$ cat src/rtl/alu_arb_pkg.sv
// Shared types and constants for the two-requester ALU share arbiter.
package alu_arb_pkg;

  typedef enum logic [1:0] {
    ST_IDLE = 2'd0,
    ST_EXEC = 2'd1,
    ST_HOLD = 2'd2
  } state_e;

  localparam logic OP_ADD = 1'b0;
  localparam logic OP_SUB = 1'b1;

  localparam int unsigned WIDTH_DEF = 4;

endpackage

$ cat src/rtl/rr_arbiter_two.sv
// Combinational 2-way grant: round-robin on ties, or fixed priority to
// requester 0 when ALU_ARB_FIXED_PRIO_EN is defined.
module rr_arbiter_two (
  input  logic [1:0] req_valid_i,
  input  logic       last_id_i,
  input  logic       enable_i,
  output logic [1:0] grant_o,
  output logic       grant_valid_o,
  output logic       grant_id_o
);

`ifdef ALU_ARB_FIXED_PRIO_EN
  logic unused_last_id;
  assign unused_last_id = last_id_i;
`endif

  always_comb begin
    grant_valid_o = enable_i && (req_valid_i != 2'b00);
    grant_id_o    = 1'b0;
    if (req_valid_i == 2'b11) begin
`ifdef ALU_ARB_FIXED_PRIO_EN
      grant_id_o = 1'b0;
`else
      grant_id_o = ~last_id_i;
`endif
    end else begin
      grant_id_o = req_valid_i[1];
    end
    grant_o = 2'b00;
    if (grant_valid_o) begin
      grant_o = grant_id_o ? 2'b10 : 2'b01;
    end
  end

endmodule

$ cat src/rtl/alu_share_arbiter.sv
// Shares one external add/sub ALU between two valid/ready requesters.
// Optional build macro: ALU_ARB_FIXED_PRIO_EN (fixed priority to requester 0).
module alu_share_arbiter
  import alu_arb_pkg::*;
#(
  parameter int unsigned WIDTH = WIDTH_DEF
) (
  input  logic             clk,
  input  logic             rst_n,
  input  logic [1:0]       req_valid,
  output logic [1:0]       req_ready,
  input  logic             req_op0,
  input  logic             req_op1,
  input  logic [WIDTH-1:0] req_a0,
  input  logic [WIDTH-1:0] req_a1,
  input  logic [WIDTH-1:0] req_b0,
  input  logic [WIDTH-1:0] req_b1,
  output logic             alu_op,
  output logic [WIDTH-1:0] alu_r1,
  output logic [WIDTH-1:0] alu_r2,
  input  logic [WIDTH-1:0] alu_result,
  output logic             rsp_valid,
  input  logic             rsp_ready,
  output logic             rsp_id,
  output logic [WIDTH-1:0] rsp_result
);

  state_e           state_q;
  logic             last_id_q;
  logic             op_q;
  logic [WIDTH-1:0] a_q;
  logic [WIDTH-1:0] b_q;
  logic             id_q;
  logic             rsp_valid_q;
  logic             rsp_id_q;
  logic [WIDTH-1:0] rsp_result_q;

  logic [1:0]       grant;
  logic             grant_valid;
  logic             grant_id;
  logic             op_d;
  logic [WIDTH-1:0] a_d;
  logic [WIDTH-1:0] b_d;

  rr_arbiter_two u_arb (
    .req_valid_i   (req_valid),
    .last_id_i     (last_id_q),
    .enable_i      (state_q == ST_IDLE),
    .grant_o       (grant),
    .grant_valid_o (grant_valid),
    .grant_id_o    (grant_id)
  );

  always_comb begin
    op_d = grant_id ? req_op1 : req_op0;
    a_d  = grant_id ? req_a1  : req_a0;
    b_d  = grant_id ? req_b1  : req_b0;
  end

  always_ff @(posedge clk or negedge rst_n) begin
    if (!rst_n) begin
      state_q      <= ST_IDLE;
      last_id_q    <= 1'b1;
      op_q         <= OP_ADD;
      a_q          <= '0;
      b_q          <= '0;
      id_q         <= 1'b0;
      rsp_valid_q  <= 1'b0;
      rsp_id_q     <= 1'b0;
      rsp_result_q <= '0;
    end else begin
      case (state_q)
        ST_IDLE: begin
          if (grant_valid) begin
            op_q      <= op_d;
            a_q       <= a_d;
            b_q       <= b_d;
            id_q      <= grant_id;
            last_id_q <= grant_id;
            state_q   <= ST_EXEC;
          end
        end
        ST_EXEC: begin
          rsp_result_q <= alu_result;
          rsp_id_q     <= id_q;
          rsp_valid_q  <= 1'b1;
          state_q      <= ST_HOLD;
        end
        ST_HOLD: begin
          if (rsp_ready) begin
            rsp_valid_q <= 1'b0;
            state_q     <= ST_IDLE;
          end
        end
        default: state_q <= ST_IDLE;
      endcase
    end
  end

  // ALU operands come straight from the latch registers so they only move on accept.
  assign req_ready  = grant;
  assign alu_op     = op_q;
  assign alu_r1     = a_q;
  assign alu_r2     = b_q;
  assign rsp_valid  = rsp_valid_q;
  assign rsp_id     = rsp_id_q;
  assign rsp_result = rsp_result_q;

endmodule
$ cat config.mk
export PLATFORM = asap7
export DESIGN_NAME = alu_share_arbiter
export DESIGN_NICKNAME = d
export VERILOG_FILES = /design/src/rtl/alu_arb_pkg.sv /design/src/rtl/rr_arbiter_two.sv /design/src/rtl/alu_share_arbiter.sv
export SDC_FILE = /design/constraint.sdc
export NUM_CORES = 1
export LEC_CHECK = 0
export CAP_MARGIN = 40
export CORE_UTILIZATION = 31
export CORNER = WC
export DETAILED_ROUTE_END_ITERATION = 12
export DONT_BUFFER_PORTS = 1
export REMOVE_ABC_BUFFERS = 1
export SLEW_MARGIN = 10
export SYNTH_ARGS = -nofsm -noshare
export SYNTH_HDL_FRONTEND = slang
export SYNTH_HIERARCHICAL = 1
export SYNTH_MINIMUM_KEEP_SIZE = 0
export SYNTH_SLANG_ARGS = --single-unit
export TNS_END_PERCENT = 10
$ cat constraint.sdc
# times in ps, capacitances in fF
create_clock -name clk -period 660 [get_ports clk]
set_input_delay 66 -clock clk [delete_from_list [all_inputs] [get_ports clk]]
set_output_delay 66 -clock clk [all_outputs]
set_load 1 [all_outputs]
$ cat asap7_excerpts/config.mk
# From asap7/config.mk (excerpt)
# The design's config.mk overrides what is set with ?=.
export DONT_USE_CELLS          = *x1p*_ASAP7* *xp*_ASAP7*
export DONT_USE_CELLS          += SDF* ICG*
export MIN_ROUTING_LAYER       ?= M2
export MIN_CLK_ROUTING_LAYER   ?= M4
export MAX_ROUTING_LAYER       ?= M7
$ cat asap7_excerpts/tech.lef
# From asap7/lef/asap7_tech_1x_201209.lef (excerpt)
LAYER M1
  TYPE ROUTING ;
  DIRECTION VERTICAL ;
  PITCH 0.036 ;
  WIDTH 0.018 ;
END M1
LAYER M2
  TYPE ROUTING ;
  DIRECTION HORIZONTAL ;
  WIDTH 0.018 ;
  PITCH 0.045 0.036 ;
END M2
LAYER M3
  TYPE ROUTING ;
  DIRECTION VERTICAL ;
  PITCH 0.036 ;
  WIDTH 0.018 ;
END M3
LAYER M4
  TYPE ROUTING ;
  DIRECTION HORIZONTAL ;
  PITCH 0.048 ;
  WIDTH 0.024 ;
END M4
LAYER M5
  TYPE ROUTING ;
  DIRECTION VERTICAL ;
  PITCH 0.048 ;
  WIDTH 0.024 ;
END M5
LAYER M6
  TYPE ROUTING ;
  DIRECTION HORIZONTAL ;
  PITCH 0.064 ;
  WIDTH 0.032 ;
END M6
LAYER M7
  TYPE ROUTING ;
  DIRECTION VERTICAL ;
  PITCH 0.064 ;
  WIDTH 0.032 ;
  TYPE ROUTING ;
  DIRECTION VERTICAL ;
END M7
# From asap7/lef/asap7sc7p5t_28_R_1x_220121a.lef (excerpt)
SITE asap7sc7p5t
  CLASS CORE ;
  SIZE 0.054 BY 0.270 ;
END asap7sc7p5t
$ cat asap7_excerpts/setRC.tcl
# From asap7/setRC.tcl (excerpt)
# Resistance in kohm and capacitance in fF, per um of wire. Final timing uses extracted values instead.
set_layer_rc -layer M2 -resistance 4.62311E-02 -capacitance 1.84542E-01
set_layer_rc -layer M3 -resistance 3.63251E-02 -capacitance 1.53955E-01
set_layer_rc -layer M4 -resistance 2.03083E-02 -capacitance 1.89434E-01
set_layer_rc -layer M5 -resistance 1.93005E-02 -capacitance 1.71593E-01
set_layer_rc -layer M6 -resistance 1.18619E-02 -capacitance 1.76146E-01
set_layer_rc -layer M7 -resistance 1.25311E-02 -capacitance 1.47030E-01
set_wire_rc -signal -resistance 3.23151E-02 -capacitance 1.73323E-01
set_wire_rc -clock -resistance 5.13971E-02 -capacitance 1.44549E-01
$ cat asap7_excerpts/cells.lib
/* An excerpt, not the whole library; the values are those that the flow read. Cells: for some kinds
   of gate, the type with the most total area after synthesis (run 1). It also covers part of the
   worst setup path after synthesis (run 1). Some of that path's arcs have their delay table, in
   full. Of an arc's conditions, only those that set its delay on the path are kept. Units and
   nominal conditions, the same in each file, are given once. Other cells, attributes and tables are
   omitted. */
/* asap7/lib/NLDM/asap7sc7p5t_AO_RVT_SS_nldm_211120.lib.gz */
library (asap7sc7p5t_AO_RVT_SS_nldm_211120) {
  delay_model : table_lookup;
  capacitive_load_unit (1,ff);
  leakage_power_unit : "1pW";
  time_unit : "1ps";
  voltage_unit : "1V";
  input_threshold_pct_fall : 50;
  input_threshold_pct_rise : 50;
  nom_temperature : 100;
  nom_voltage : 0.63;
  output_threshold_pct_fall : 50;
  output_threshold_pct_rise : 50;
  slew_lower_threshold_pct_fall : 10;
  slew_lower_threshold_pct_rise : 10;
  slew_upper_threshold_pct_fall : 90;
  slew_upper_threshold_pct_rise : 90;
  operating_conditions (PVT_0P63V_100C) {
    process : 1;
    temperature : 100;
    voltage : 0.63;
  }
  cell (AOI21x1_ASAP7_75t_R) {
    area : 0.11664;
    leakage_power () {
      value : 1808.77;
    }
    pin (Y) {
      direction : output;
      function : "(!A1 * !B) + (!A2 * !B)";
    }
    pin (A1) {
      direction : input;
      capacitance : 1.02945;
    }
    pin (A2) {
      direction : input;
      capacitance : 0.885352;
    }
    pin (B) {
      direction : input;
      capacitance : 1.06635;
    }
  }
}
/* asap7/lib/NLDM/asap7sc7p5t_INVBUF_RVT_SS_nldm_220122.lib.gz */
library (asap7sc7p5t_INVBUF_RVT_SS_nldm_211120) {
  lu_table_template (delay_template_7x7_x1) {
    variable_1 : input_net_transition;
    variable_2 : total_output_net_capacitance;
  }
  cell (BUFx6f_ASAP7_75t_R) {
    area : 0.1458;
    pin (Y) {
      direction : output;
      function : "A";
      timing () {
        related_pin : "A";
        timing_sense : positive_unate;
        timing_type : combinational;
        cell_fall (delay_template_7x7_x1) {
          index_1 ("5, 10, 20, 40, 80, 160, 320");
          index_2 ("2.88, 5.76, 11.52, 23.04, 46.08, 92.16, 184.32");
          values ( \
            "23.4347, 26.8166, 32.4494, 42.4492, 61.4884, 99.0754, 174.014", \
            "25.3251, 28.6431, 34.2268, 44.2316, 63.2571, 100.827, 175.808", \
            "28.8082, 32.1925, 37.8381, 47.8333, 66.8814, 104.484, 179.415", \
            "35.6888, 39.0962, 44.7122, 54.6717, 73.7153, 111.175, 186.126", \
            "45.8207, 49.4843, 55.4354, 65.6246, 84.6795, 122.125, 197.015", \
            "59.1864, 63.2342, 69.599, 80.1976, 99.4632, 136.81, 211.456", \
            "76.2117, 80.7925, 87.8708, 99.0524, 118.571, 156.154, 230.7" \
          );
        }
      }
    }
    pin (A) {
      direction : input;
      capacitance : 1.11924;
    }
  }
  cell (INVx1_ASAP7_75t_R) {
    area : 0.04374;
    leakage_power () {
      value : 707.158;
    }
    pin (Y) {
      direction : output;
      function : "!A";
    }
    pin (A) {
      direction : input;
      capacitance : 0.578766;
    }
  }
}
/* asap7/lib/NLDM/asap7sc7p5t_OA_RVT_SS_nldm_211120.lib.gz */
library (asap7sc7p5t_OA_RVT_SS_nldm_211120) {
  lu_table_template (delay_template_7x7_x1) {
    variable_1 : input_net_transition;
    variable_2 : total_output_net_capacitance;
  }
  cell (OA211x2_ASAP7_75t_R) {
    area : 0.11664;
    pin (Y) {
      direction : output;
      function : "(A1 * B * C) + (A2 * B * C)";
      timing () {
        related_pin : "B";
        timing_sense : positive_unate;
        timing_type : combinational;
        when : "(A1 * A2 * C)";
        cell_fall (delay_template_7x7_x1) {
          index_1 ("5, 10, 20, 40, 80, 160, 320");
          index_2 ("1.44, 2.88, 5.76, 11.52, 23.04, 46.08, 92.16");
          values ( \
            "52.6754, 58.8834, 68.6641, 84.8274, 114.046, 170.411, 282.341", \
            "54.3689, 60.5942, 70.3764, 86.6268, 115.854, 172.225, 284.156", \
            "57.5715, 63.7942, 73.5612, 89.8033, 119.07, 175.448, 287.356", \
            "64.5959, 70.8144, 80.6286, 96.8584, 126.142, 182.533, 294.458", \
            "79.7972, 85.8514, 95.6142, 111.83, 141.093, 197.478, 309.389", \
            "105.545, 112.206, 122.343, 138.857, 168.102, 224.511, 336.308", \
            "141.372, 148.87, 160.256, 177.742, 207.79, 264.297, 376.009" \
          );
        }
      }
    }
    pin (A1) {
      direction : input;
      capacitance : 0.452518;
    }
    pin (A2) {
      direction : input;
      capacitance : 0.481403;
    }
    pin (B) {
      direction : input;
      capacitance : 0.364942;
    }
    pin (C) {
      direction : input;
      capacitance : 0.375156;
    }
  }
}
/* asap7/lib/NLDM/asap7sc7p5t_SEQ_RVT_SS_nldm_220123.lib */
library (asap7sc7p5t_SEQ_RVT_SS_nldm_220123) {
  lu_table_template (delay_template_7x7) {
    variable_1 : input_net_transition;
    variable_2 : total_output_net_capacitance;
  }
  cell (DFFASRHQNx1_ASAP7_75t_R) {
    area : 0.37908;
    leakage_power () {
      value : 4004.39;
    }
    pin (QN) {
      direction : output;
      function : "IQN";
      timing () {
        related_pin : "CLK";
        timing_sense : non_unate;
        timing_type : rising_edge;
        cell_fall (delay_template_7x7) {
          index_1 ("5, 10, 20, 40, 80, 160, 320");
          index_2 ("0.72, 1.44, 2.88, 5.76, 11.52, 23.04, 46.08");
          values ( \
            "80.3453, 89.6984, 103.894, 124.444, 157.11, 215.258, 327.35", \
            "82.1774, 91.5516, 105.75, 126.286, 158.988, 217.08, 329.112", \
            "85.879, 95.2297, 109.433, 129.978, 162.66, 220.817, 332.963", \
            "92.7843, 102.134, 116.347, 136.878, 169.595, 227.733, 339.94", \
            "103.8, 113.186, 127.4, 147.952, 180.674, 238.76, 350.848", \
            "119.48, 128.851, 143.06, 163.615, 196.357, 254.443, 366.515", \
            "141.763, 151.05, 165.217, 185.76, 218.484, 276.574, 388.898" \
          );
        }
      }
    }
    pin (CLK) {
      direction : input;
      capacitance : 0.433982;
    }
    pin (D) {
      direction : input;
      capacitance : 0.527811;
    }
    pin (RESETN) {
      direction : input;
      capacitance : 0.704025;
    }
    pin (SETN) {
      direction : input;
      capacitance : 1.02641;
    }
    ff (IQN,IQNN) {
      clear : "!SETN";
      clocked_on : "CLK";
      next_state : "!D";
      preset : "!RESETN";
    }
  }
}
==> Yosys cells after proc, flatten, opt, wreduce, memory -nomap -nowiden <==
Cells that the tools add are included.
Widths: inputs -> output; s select.
{ "totals": {"input_bits": 27, "output_inout_bits": 17, "reg_bits": 19} }
{ "classes": {"n_eq_ne": 5, "reduce_logical": 7, "muxes": 11, "bitwise": 1} }
{ "ops": {"columns": ["operator", "n"], "rows": [
  ["$mux 2", 4],
  ["$mux 4", 2],
  ["$pmux 2 s3", 1],
  ["$reduce_and 2->1", 3],
  ["$eq 2x2->1 const B", 2],
  ["$ne 2x2->1 const B", 2],
  ["$reduce_bool 2->1", 2],
  ["$mux 1", 3],
  ["$eq 2x1->1 const B", 1],
  ["$logic_not 2->1", 1],
  ["$pmux 1 s2", 1],
  ["$logic_and 1x1->1", 1],
  ["$not 1->1", 1]
]} }

==> Longest topological paths before layout <==
Gate-level depths: netlist (run 1).
{ "depth": {"depth_word": 4, "mapped_depth": 8} }

==> Cells and area by module <==
Netlist (run 1), hierarchy kept.
{ "by_module_without_submodules": {"columns": ["module", "n_inst", "area_each_um2", "cells_each"], "rows": [
  ["alu_share_arbiter", 1, 13.953, 98],
  ["rr_arbiter_two", 1, 0.671, 7]
]} }

==> Worst setup path before layout (run 1) <==
OpenSTA, ideal clock, no wires.
{ "synth_path": {"kind": "register to register", "from": "register state_q[1]", "to": "register a_q[0] (netlist: alu_r1[0])", "path_buffers": 2, "path_stages_with_launch": 9, "setup_time_ps": 37.9, "t_arrival_ps": 362.8, "setup_slack_ps": 259.3, "cell_sequence": "DFFASRHQNx1 BUFx6f AND2x4 OA21x2 NAND2x2 INVx4 BUFx12f OA211x2 AOI21x1"} }
{ "synth_via": {"elab_chain_len": 3} }
{ "synth_rtl": {"columns": ["item", "line_no", "source"], "rows": [
  ["start, declared", "alu_share_arbiter.sv:28", "state_e state_q;"],
  ["start signal, assigned", "alu_share_arbiter.sv:62", "state_q <= ST_IDLE;"],
  ["start signal, assigned", "alu_share_arbiter.sv:80", "state_q <= ST_EXEC;"],
  ["start signal, assigned", "alu_share_arbiter.sv:87", "state_q <= ST_HOLD;"],
  ["$logic_not 2->1", "alu_share_arbiter.sv:48", ".enable_i (state_q == ST_IDLE),"],
  ["$logic_and 1x1->1", "rr_arbiter_two.sv:18", "grant_valid_o = enable_i && (req_valid_i != 2'b00);"],
  ["via grant_valid", "alu_share_arbiter.sv:39", "logic grant_valid;"],
  ["$reduce_and 2->1 (no line)", null, null],
  ["end signal, assigned", "alu_share_arbiter.sv:65", "a_q <= '0;"],
  ["end signal, assigned", "alu_share_arbiter.sv:76", "a_q <= a_d;"],
  ["end, declared", "alu_share_arbiter.sv:31", "logic [WIDTH-1:0] a_q;"]
]} }
The timed path passes the listed nets, and every way through them passes these cells.
A chain may end at the register's enable or synchronous reset.

==> Worst setup path in the final report (run 1) <==
{ "layout_path": {"from": "register state_q[1]", "to": "register b_q[3] (netlist: alu_r2[3])"} }
{ "layout_via": {"elab_chain_len": 3} }
{ "layout_rtl": {"columns": ["item", "line_no", "source"], "rows": [
  ["$logic_not 2->1", "alu_share_arbiter.sv:48", null],
  ["$logic_and 1x1->1", "rr_arbiter_two.sv:18", null],
  ["via grant_valid", "alu_share_arbiter.sv:39", null],
  ["$reduce_and 2->1 (no line)", null, null],
  ["end signal, assigned", "alu_share_arbiter.sv:66", "b_q <= '0;"],
  ["end signal, assigned", "alu_share_arbiter.sv:77", "b_q <= b_d;"],
  ["end, declared", "alu_share_arbiter.sv:32", "logic [WIDTH-1:0] b_q;"]
]} }
The timed path passes the listed nets, and every way through them passes these cells.

==> Use of the excerpt's cells after synthesis (run 1) <==
{ "synth_cell_usage": {"columns": ["cell_type", "n", "area_um2"], "rows": [
  ["DFFASRHQNx1", 19, 7.203],
  ["AOI21x1", 11, 1.283],
  ["INVx1", 27, 1.181],
  ["OA211x2", 10, 1.166],
  ["BUFx6f", 2, 0.292],
  ["types not in the excerpt (14)", 36, 3.499],
  ["total", 105, 14.624]
]} }

==> Cell delays on the worst setup path before layout (run 1) <==
OpenSTA, ideal clock, no wires.
{ "synth_launch": {"kind": "register to register", "launch_clock_arrival_ps": 0.0} }
{ "synth_arcs": {"columns": ["cell_type", "pins", "edge_in_out", "input_transition_ps", "fanout", "load_fF", "arc_delay_ps"], "rows": [
  ["DFFASRHQNx1", "CLK -> QN", "rise -> fall", 0.0, 1, 1.12, 83.7],
  ["BUFx6f", "A -> Y", "fall -> fall", 40.5, 9, 5.63, 39.1],
  ["AND2x4", "A -> Y", "fall -> fall", 17.4, 4, 3.30, 33.6],
  ["OA21x2", "B -> Y", "fall -> fall", 17.2, 1, 1.73, 30.2],
  ["NAND2x2", "A -> Y", "fall -> rise", 19.3, 10, 10.14, 48.3],
  ["INVx4", "A -> Y", "rise -> fall", 82.6, 4, 3.25, 24.5],
  ["BUFx12f", "A -> Y", "fall -> fall", 26.4, 10, 5.35, 31.0],
  ["OA211x2", "B -> Y", "fall -> fall", 12.7, 1, 1.06, 53.6],
  ["AOI21x1", "B -> Y", "fall -> rise", 22.6, 1, 0.53, 18.8]
]} }
{ "synth_path_end": {"t_arrival_ps": 362.8, "required_time_ps": 622.1, "setup_slack_ps": 259.3} }

==> results of run 1 <==
## layout make-up
cell class	instances	area share, %
Sequential cell	19	43.4
Tie cell	19	5.00
Multi-Input combinational cell	52	32.6
Timing Repair Buffer	2	0.878
Tap cell	50	8.78
Inverter	28	7.64
Clock buffer	4	1.76
## metrics by stage
step | util [%] | hold WS, ps | std cells | setup slack [ps] | cell area, µm²
detailed placement | 35.2 | 26.6 | 168 | 227 | 16.2
floorplan | - | 23.2 | 118 | 253 | 14.7
CTS | 36.2 | 6.81 | 174 | 222 | 16.6
global route | 36.2 | 3.71 | 174 | 205 | 16.6
finish | 36.2 | 4.98 | 174 | 224 | 16.6
global placement | 35.2 | 25.6 | 168 | 231 | 16.2
## cells in the mapped netlist (all sizes together)
cell,count
AOI21,11
OA21,1
OAI21,2
AO21,4
TIEHI,1
AND3,6
OA211,10
NAND2,14
AND2,2
BUF,5
OR3,1
DFFASRHQN,19
INV,28
OA22,1
## kinds of logic (layout without fill, tap and decap cells)
family | count (synthesis) | count (layout) | synth area share, %
compound gates | 29 | 29 | 22.4
buf+inv | 33 | 34 | 13.5
flops | 19 | 19 | 49.3
other cells | 1 | 19 | 0.299
simple gates | 23 | 23 | 14.6
## timing repair
action                                  4_1_cts  5_1_grt
endpoints found under the setup margin        0        0
endpoints found under the hold margin        20        0
hold buffers                                  2        0
## cell usage in the layout (no fill, tap or decap), drive strengths merged
cell type  count
TIEHI         19
AND3           6
AOI21         11
OR3            1
DFFASRHQN     19
AO21           4
NAND2         14
OA211         10
OAI21          2
INV           28
OA22           1
OA21           1
BUF            6
AND2           2
## state kept, by name, indices dropped and copies added, names as in the netlist
name / count
id_q: 1
rsp_id: 1
alu_op: 1
last_id_q: 1
alu_r1: 4
state_q: 2
alu_r2: 4
rsp_result: 4
rsp_valid: 1
## routing by layer
metal  GRT usage, %  vias to the layer above  routed length, µm
M4             3.54                       17                 42
M6                0                        0                  0
M2             8.47                      486                 94
M3             7.88                       64                107
M7                0                        -                  0
M1                -                      346                  -
M5             1.44                        0                 14
## worst paths after layout
| kind | depth (start not counted) | start | end |
|---|---|---|---|
| min | 1 | rst_n | rsp_valid |
| max | 6 | state_q[1] | alu_r2[3] |
| max reg2reg | 6 | state_q[1] | alu_r2[3] |
| min in group clk | 2 | rsp_ready | rsp_valid |
| max in group asynchronous | 1 | rst_n | last_id_q |
| min reg2reg | 1 | last_id_q | last_id_q |
## power groups by stage
stage,Clock (µW),Sequential (µW),Combinational [µW]
6_report,12.5,56.3,47.6
5_1_grt,13.6,57.2,51.0
4_1_cts,12.9,56.5,48.6
3_5_place_dp,0,57.3,48.0
3_3_place_gp,0,57.3,47.4
2_1_floorplan,0,55.9,43.2
==> impl_metrics.yaml, run 1 <==
sta:
  fin_skew_ps: 5.32
  hold_violations: 0
  slew_headroom_pct: 60.7
  slew_violations: 0
  fin_crit_sh_pct: 66.0
  setup-violations-final: 0
  final.min_clock_period_ps: 436
  rsz0062_at_grt: "no"
  fmax_ghz: 2.29
  tightest_slew_ps: 126
  finalSetupTns_ps: 0
yosys:
  yosys-top-cells-area: "DFFASRHQNx1 49%, AOI21x1 8.8%, INVx1 8.1%"
  seq_area_frac_synth_pct: 49.3
  netlist_area_um2: 14.6
  synth_top_area_share_pct: 49.3
  netlist_instances: 105
  synth_cell_types: 19
  avgSynthCellArea_um2: 0.139
  ys_ff_latch: 19
  yosysWarnings: 33
  yosys.area.top_type: "DFFASRHQNx1"
worst_setup_path:
  path_max_fanout: 13
  reg2reg_slack_ps: 224
  path_class: "reg2reg"
  cpPeakStageDelay_ps: 141
  cp_top_family: "flip-flops"
  start_kind: "register"
  critPathSlowestCell: "DFFASRHQNx1"
  worstPathRequired_ps: 698
  worstSetupEndpointType: "register"
  crit_arrival_ps: 474
  cp_cell_sequence: "AND2x4 -> OA21x2 -> NAND2x2 -> INVx4 -> OA211x2 -> AOI21x1"
  crit_buf_inv: 1
final_layout:
  regArea_um2: 7.20
  n_antenna_cell: 0
  fill_cells: 249
  multi_input_area_um2: 5.41
  area_growth_pct: 13.6
  finish.net_count: 152
  drive_above_1_share_pct: 17.7
route:
  ant_nets: 0
  drt-vias-per-instance: 5.25
  firstDrtPassIters: 2
  drt_iter0_drc: 32
  dr_total_vias: 913
  drc: 0
  routedWlPerCell_um: 1.49
  wirelength_um: 259
floorplan:
  start_util_pct: 31.8
  rows: 25
  die_w_um: 8.87
  ios: 44
  die_h_um: 8.87
  core_area_um2: 45.9
  die_area_um2: 78.6
pwr:
  vdd_drop_max_mv: 1.18
  power_density_nw_per_um2: 7010
  p_clk_share_pct: 10.7
  swShare_pct: 38.2
  p_int_uw: 71.8
  p_seq_share_pct: 48.4
  totalPowerFinal_uw: 116
  leakage_uw: 0.123
  switchingPower_uw: 44.5
  p_comb_share_pct: 40.9
clocking:
  clock_latency_ps: 66
  clk_pin_slew_ps: 47
  root_buffer: "BUFx2"
  cts.sinks: 19
  post_cts_resized: 0
  htreeDepth: 1
  cts_buffer_depth: 2
  cts_tree: "done"
  postCtsSetupBuffers: 0
  cts_buffers: 3
placement:
  gp_congestion: 0.541
  portBuffers: 0
  hpwl_um: 213
outcome:
  status: "finished, final reports clean"
global_route:
  grt_pass1_vias: 899
  grt_pass1_wl_um: 416
  grt_overflow: 0
  grt_max_degree: 20
  grtUsageTotal_pct: 4.32
run:
  cap_violations: 0
min_path:
  hold_path_class: "in2async"
No activity file was read; power rests on OpenSTA's default activity.
==> run 2, diff against run 1 <==
==> constraint.sdc (replaced) <==
# times in ps, capacitances in fF
create_clock -name clk -period 410 [get_ports clk]
set_input_delay 41 -clock clk [delete_from_list [all_inputs] [get_ports clk]]
set_output_delay 41 -clock clk [all_outputs]
set_load 1 [all_outputs]
==> run 2 against run 1 <==
- final area is 12% higher
- sequential share of layout area down 4.7 points
- flip-flop and latch count is the same
- utilization up 4.4 points
- wire length up 10%
==> impl_metrics.yaml, run 2 (same netlist as run 1, synthesis figures left out) <==
placement:
  dpl.cell_count: 170
  gp_congestion: 0.548
  portBuffers: 0
  hpwl_um: 221
route:
  routedWlPerCell_um: 1.43
  ant_nets: 0
  drc: 0
  firstDrtPassIters: 3
  drt_iter0_drc: 4
  wirelength_um: 286
  dr_total_vias: 1050
  drt-vias-per-instance: 5.25
pwr:
  switchingPower_uw: 76.5
  p_seq_share_pct: 42.9
  p_clk_share_pct: 13.0
  swShare_pct: 36.9
  power_density_nw_per_um2: 11100
  p_comb_share_pct: 44.1
  leakage_uw: 0.158
  p_int_uw: 130
  vdd_drop_max_mv: 1.79
worst_setup_path:
  rr_startpoint: "last_id_q"
  critPathSlowestCell: "DFFASRHQNx1"
  cp_top_family: "simple AND/OR/NAND/NOR gates"
  crit_buf_inv: 2
  worstPathRequired_ps: 450
  path_max_fanout: 19
  start_kind: "register"
  worstSetupEndpointType: "register"
  cp_common_cell: "NAND2x1"
  cpPeakStageDelay_ps: 101
  cp-startpoint: "last_id_q"
  path_class: "reg2reg"
  cp_cell_sequence: "INVx1 -> NAND2x1 -> AND2x2 -> NAND2x1 -> OA211x2 -> BUFx2 -> AOI21x1"
  crit_arrival_ps: 427
global_route:
  grtUsageTotal_pct: 4.70
  grt_pass1_vias: 1025
  grt_pass1_wl_um: 461
  grt_overflow: 0
  grt_max_degree: 20
sta:
  rsz0062_at_grt: "no"
  slew_violations: 0
  slew_headroom_pct: 58.8
  finalSetupTns_ps: 0
  fmax_ghz: 2.58
  holdWs_ps: 3.25
  final.min_clock_period_ps: 387
  fin_skew_ps: 5.84
  fin_crit_sh_pct: 94.5
  tightest_slew_ps: 132
  hold_violations: 0
  setup-violations-final: 0
min_path:
  hold_path_class: "in2async"
final_layout:
  final_common_cell: "BUFx2"
  finish.net_count: 178
  fill_cells: 247
  n_antenna_cell: 0
  final_cell_mix: "31 x BUFx2, 27 x INVx1, 19 x DFFASRHQNx1, 19 x TIEHIx1, 13 x NAND2x1"
  area_growth_pct: 27.4
  drive_above_1_share_pct: 32.0
  stdcell_count: 200
clocking:
  cts_tree: "done"
  clk_pin_slew_ps: 51
  clock_latency_ps: 68
  htreeDepth: 1
  post_cts_resized: 0
  root_buffer: "BUFx2"
  cts_buffers: 3
  cts.sinks: 19
  cts_buffer_depth: 2
floorplan:
  die_h_um: 8.87
  die_area_um2: 78.6
  core_area_um2: 45.9
  rows: 25
  ios: 44
  die_w_um: 8.87
  start_util_pct: 31.8
run:
  cap_violations: 0
outcome:
  status: "finished, final reports clean"
[run 2: metal layers]
metal / vias to the layer above / global-route usage (%) / routed length [µm]
M1: 398 / - / -
M2: 566 / 8.28 / 93
M3: 68 / 9.47 / 136
M4: 18 / 3.81 / 42
M5: 0 / 1.50 / 14
M6: 0 / 0 / 0
M7: - / 0 / 0
[run 2: per-stage QoR]
stage	util, %	cell area [µm²]	total power (µW)	setup slack, ps
floorplan	-	14.7	160	3.32
global route	40.6	18.6	217	4.90
finish	40.6	18.6	207	22.7
detailed placement	35.5	16.3	172	51.2
CTS	40.6	18.6	209	22.2
global placement	35.5	16.3	170	58.4
[run 2: path summary, 6_finish.rpt]
path                       cells past startpoint         to  slack, ps
min in group clk                               3  rsp_valid         13
max in group asynchronous                      2  last_id_q        331
hold reg to reg                                1  last_id_q         82
hold / removal                                 2  rsp_valid          3
setup reg to reg                               7  alu_r2[0]         23
setup / recovery                               7  alu_r2[0]         23
[run 2: cell type report]
class	count	area (µm²)	share of cell area [%]
Clock buffer	4	0.423	2.27
Multi-Input combinational cell	52	5.41	29.0
Inverter	28	1.27	6.81
Tap cell	50	1.46	7.82
Timing Repair Buffer	28	2.04	11.0
Tie cell	19	0.831	4.46
Sequential cell	19	7.20	38.7
[run 2: what timing repair did]
| action | CTS | global route |
|---|---|---|
| hold endpoints to repair | 34 | 0 |
| endpoints found under the setup margin | 0 | 0 |
| hold buffers | 26 | 0 |
| setup buffers | 0 | 0 |
[run 2: power by group through the flow]
stage / sequential, µW / combinational, µW / clock, µW
after floorplan: 90.0 / 69.6 / 0
after global placement: 90.1 / 80.3 / 0
after detailed placement: 90.4 / 81.9 / 0
after CTS: 89.1 / 92.4 / 27.8
after global routing: 90.3 / 97.4 / 29.1
final: 88.8 / 91.2 / 27.0
==> run 3, diff against run 2 <==
--- a/config.mk
+++ b/config.mk
@@ -6,10 +6,14 @@
 export NUM_CORES = 1
 export LEC_CHECK = 0
 export CAP_MARGIN = 40
+export CELL_PAD_IN_SITES_DETAIL_PLACEMENT = 1
+export CELL_PAD_IN_SITES_GLOBAL_PLACEMENT = 2
 export CORE_UTILIZATION = 31
 export CORNER = WC
+export CTS_CLUSTER_SIZE = 20
 export DETAILED_ROUTE_END_ITERATION = 12
 export DONT_BUFFER_PORTS = 1
+export PLACE_DENSITY_LB_ADDON = 0.1
 export REMOVE_ABC_BUFFERS = 1
 export SLEW_MARGIN = 10
 export SYNTH_ARGS = -nofsm -noshare
==> run 3 against run 2 <==
- sequential power about the same
- critical path depth unchanged
- critical path type unchanged
- clock skew decreased by 2.8 ps
- worst hold slack got worse by 0.61 ps
- non-clock buffer count unchanged
- global-route usage increased by 0.17 points
- combinational power about the same
- first-iteration DRC count increased to 6.5 times the previous value
- wire length increased by 1.0%
- utilization unchanged
- power increased by 0.18%
==> impl_metrics.yaml, run 3 (same netlist as run 1, synthesis figures left out) <==
outcome:
  status: "finished, final reports clean"
clocking:
  clock_latency_ps: 67
  clk_pin_slew_ps: 56
  cts_buffers: 3
  cts_buffer_depth: 2
  root_buffer: "BUFx2"
  cts_tree: "done"
  cts.sinks: 19
  htreeDepth: 1
  post_cts_resized: 0
placement:
  hpwl_um: 220
  gp_congestion: 0.518
  dpl.cell_count: 170
  pre_cts_ws_ps: 49.1
  portBuffers: 0
sta:
  slew_headroom_pct: 58.0
  tightest_slew_ps: 134
  fin_crit_sh_pct: 94.8
  finalSetupTns_ps: 0
  slew_violations: 0
  fin_skew_ps: 3.09
  fin_ws_ps: 21.3
  hold_violations: 0
  fmax_ghz: 2.57
  rsz0062_at_grt: "no"
  setup-violations-final: 0
  final.min_clock_period_ps: 389
route:
  drt-vias-per-instance: 5.24
  ant_nets: 0
  routedWlPerCell_um: 1.45
  firstDrtPassIters: 2
  drc: 0
  drt_iter0_drc: 26
  dr_total_vias: 1047
  wirelength_um: 289
floorplan:
  rows: 25
  die_area_um2: 78.6
  core_area_um2: 45.9
  start_util_pct: 31.8
  ios: 44
  die_h_um: 8.87
  die_w_um: 8.87
global_route:
  grt_pass1_wl_um: 475
  grtUsagem4_pct: 2.11
  use_m2_pct: 9.47
  grt_pass1_vias: 1064
  grtUsageTotal_pct: 4.87
  grtUsagem3_pct: 9.35
  grt_overflow: 0
  grt_busiest_layer: "M2"
  grt_max_degree: 20
final_layout:
  fill_cells: 306
  area_growth_pct: 27.4
  n_antenna_cell: 0
  final_common_cell: "BUFx2"
  final_cell_mix: "31 x BUFx2, 27 x INVx1, 19 x DFFASRHQNx1, 19 x TIEHIx1, 13 x NAND2x1"
  finish.net_count: 178
  drive_above_1_share_pct: 32.0
  stdcell_count: 200
min_path:
  hold_path_class: "in2async"
worst_setup_path:
  worstPathRequired_ps: 453
  path_class: "reg2reg"
  start_kind: "register"
  worstSetupEndpointType: "register"
  crit_arrival_ps: 431
  path_max_fanout: 19
pwr:
  vdd_drop_max_mv: 1.65
  power_density_nw_per_um2: 11100
  leakage_uw: 0.158
run:
  cap_violations: 0
run 3: cell counts in the layout (fill, tap and decap cells not counted):
Identical to the previous run, type by type.
run 3: worst paths after layout:
path                               startpoint       endpoint  slack [ps]  cells past startpoint
worst min-delay path                    rst_n  rsp_result[2]           3                      2
max in group asynchronous               rst_n      last_id_q         331                      2
worst max register to register      last_id_q      alu_r1[1]          21                      7
worst max-delay path                last_id_q      alu_r1[1]          21                      7
worst min register to register      last_id_q      last_id_q          82                      1
min in group clk                alu_result[1]  rsp_result[1]          10                      3
run 3: layout make-up:
cell class / count / area [µm²] / share of cell area [%]
multi-input combinational: 52 / 5.41 / 29.0
sequential: 19 / 7.20 / 38.7
inverter: 28 / 1.27 / 6.81
timing repair buffer: 28 / 2.04 / 11.0
clock buffer: 4 / 0.423 / 2.27
tie: 19 / 0.831 / 4.46
tap: 50 / 1.46 / 7.82
run 3: what timing repair did:
item | in CTS | in global routing
endpoints found under the hold margin | 34 | 0
setup buffers | 0 | 0
hold buffers | 26 | 0
run 3: power by group:
| group | leakage, µW | switching (µW) | internal (µW) |
|---|---|---|---|
| Combinational | 0.104 | 49.2 | 41.6 |
| Clock | 0.00707 | 13.8 | 13.9 |
| Sequential | 0.0469 | 13.8 | 74.8 |
| Total | 0.158 | 76.9 | 130 |
run 3: metrics by stage:
step	util [%]	power [µW]	area (µm²)	hold slack, ps
6_report	40.6	207	18.6	2.64
5_1_grt	40.6	218	18.6	2.72
4_1_cts	40.6	210	18.6	3.51
3_5_place_dp	35.5	173	16.3	1.97
3_3_place_gp	35.5	172	16.3	1.63
2_1_floorplan	-	160	14.7	-1.84
run 3: routing by layer:
metal	wire [µm]	vias up
M5	25	0
M3	135	68
M4	28	28
M2	100	553
M1	-	398
M7	0	-
M6	0	0
run 3: worst max-delay path, stage by stage (launching register included):
cell	delay, ps
DFFASRHQNx1	101
INVx1	25
NAND2x1	23
AND2x2	81
NAND2x1	24
OA211x2	57
BUFx2	32
AOI21x1	17
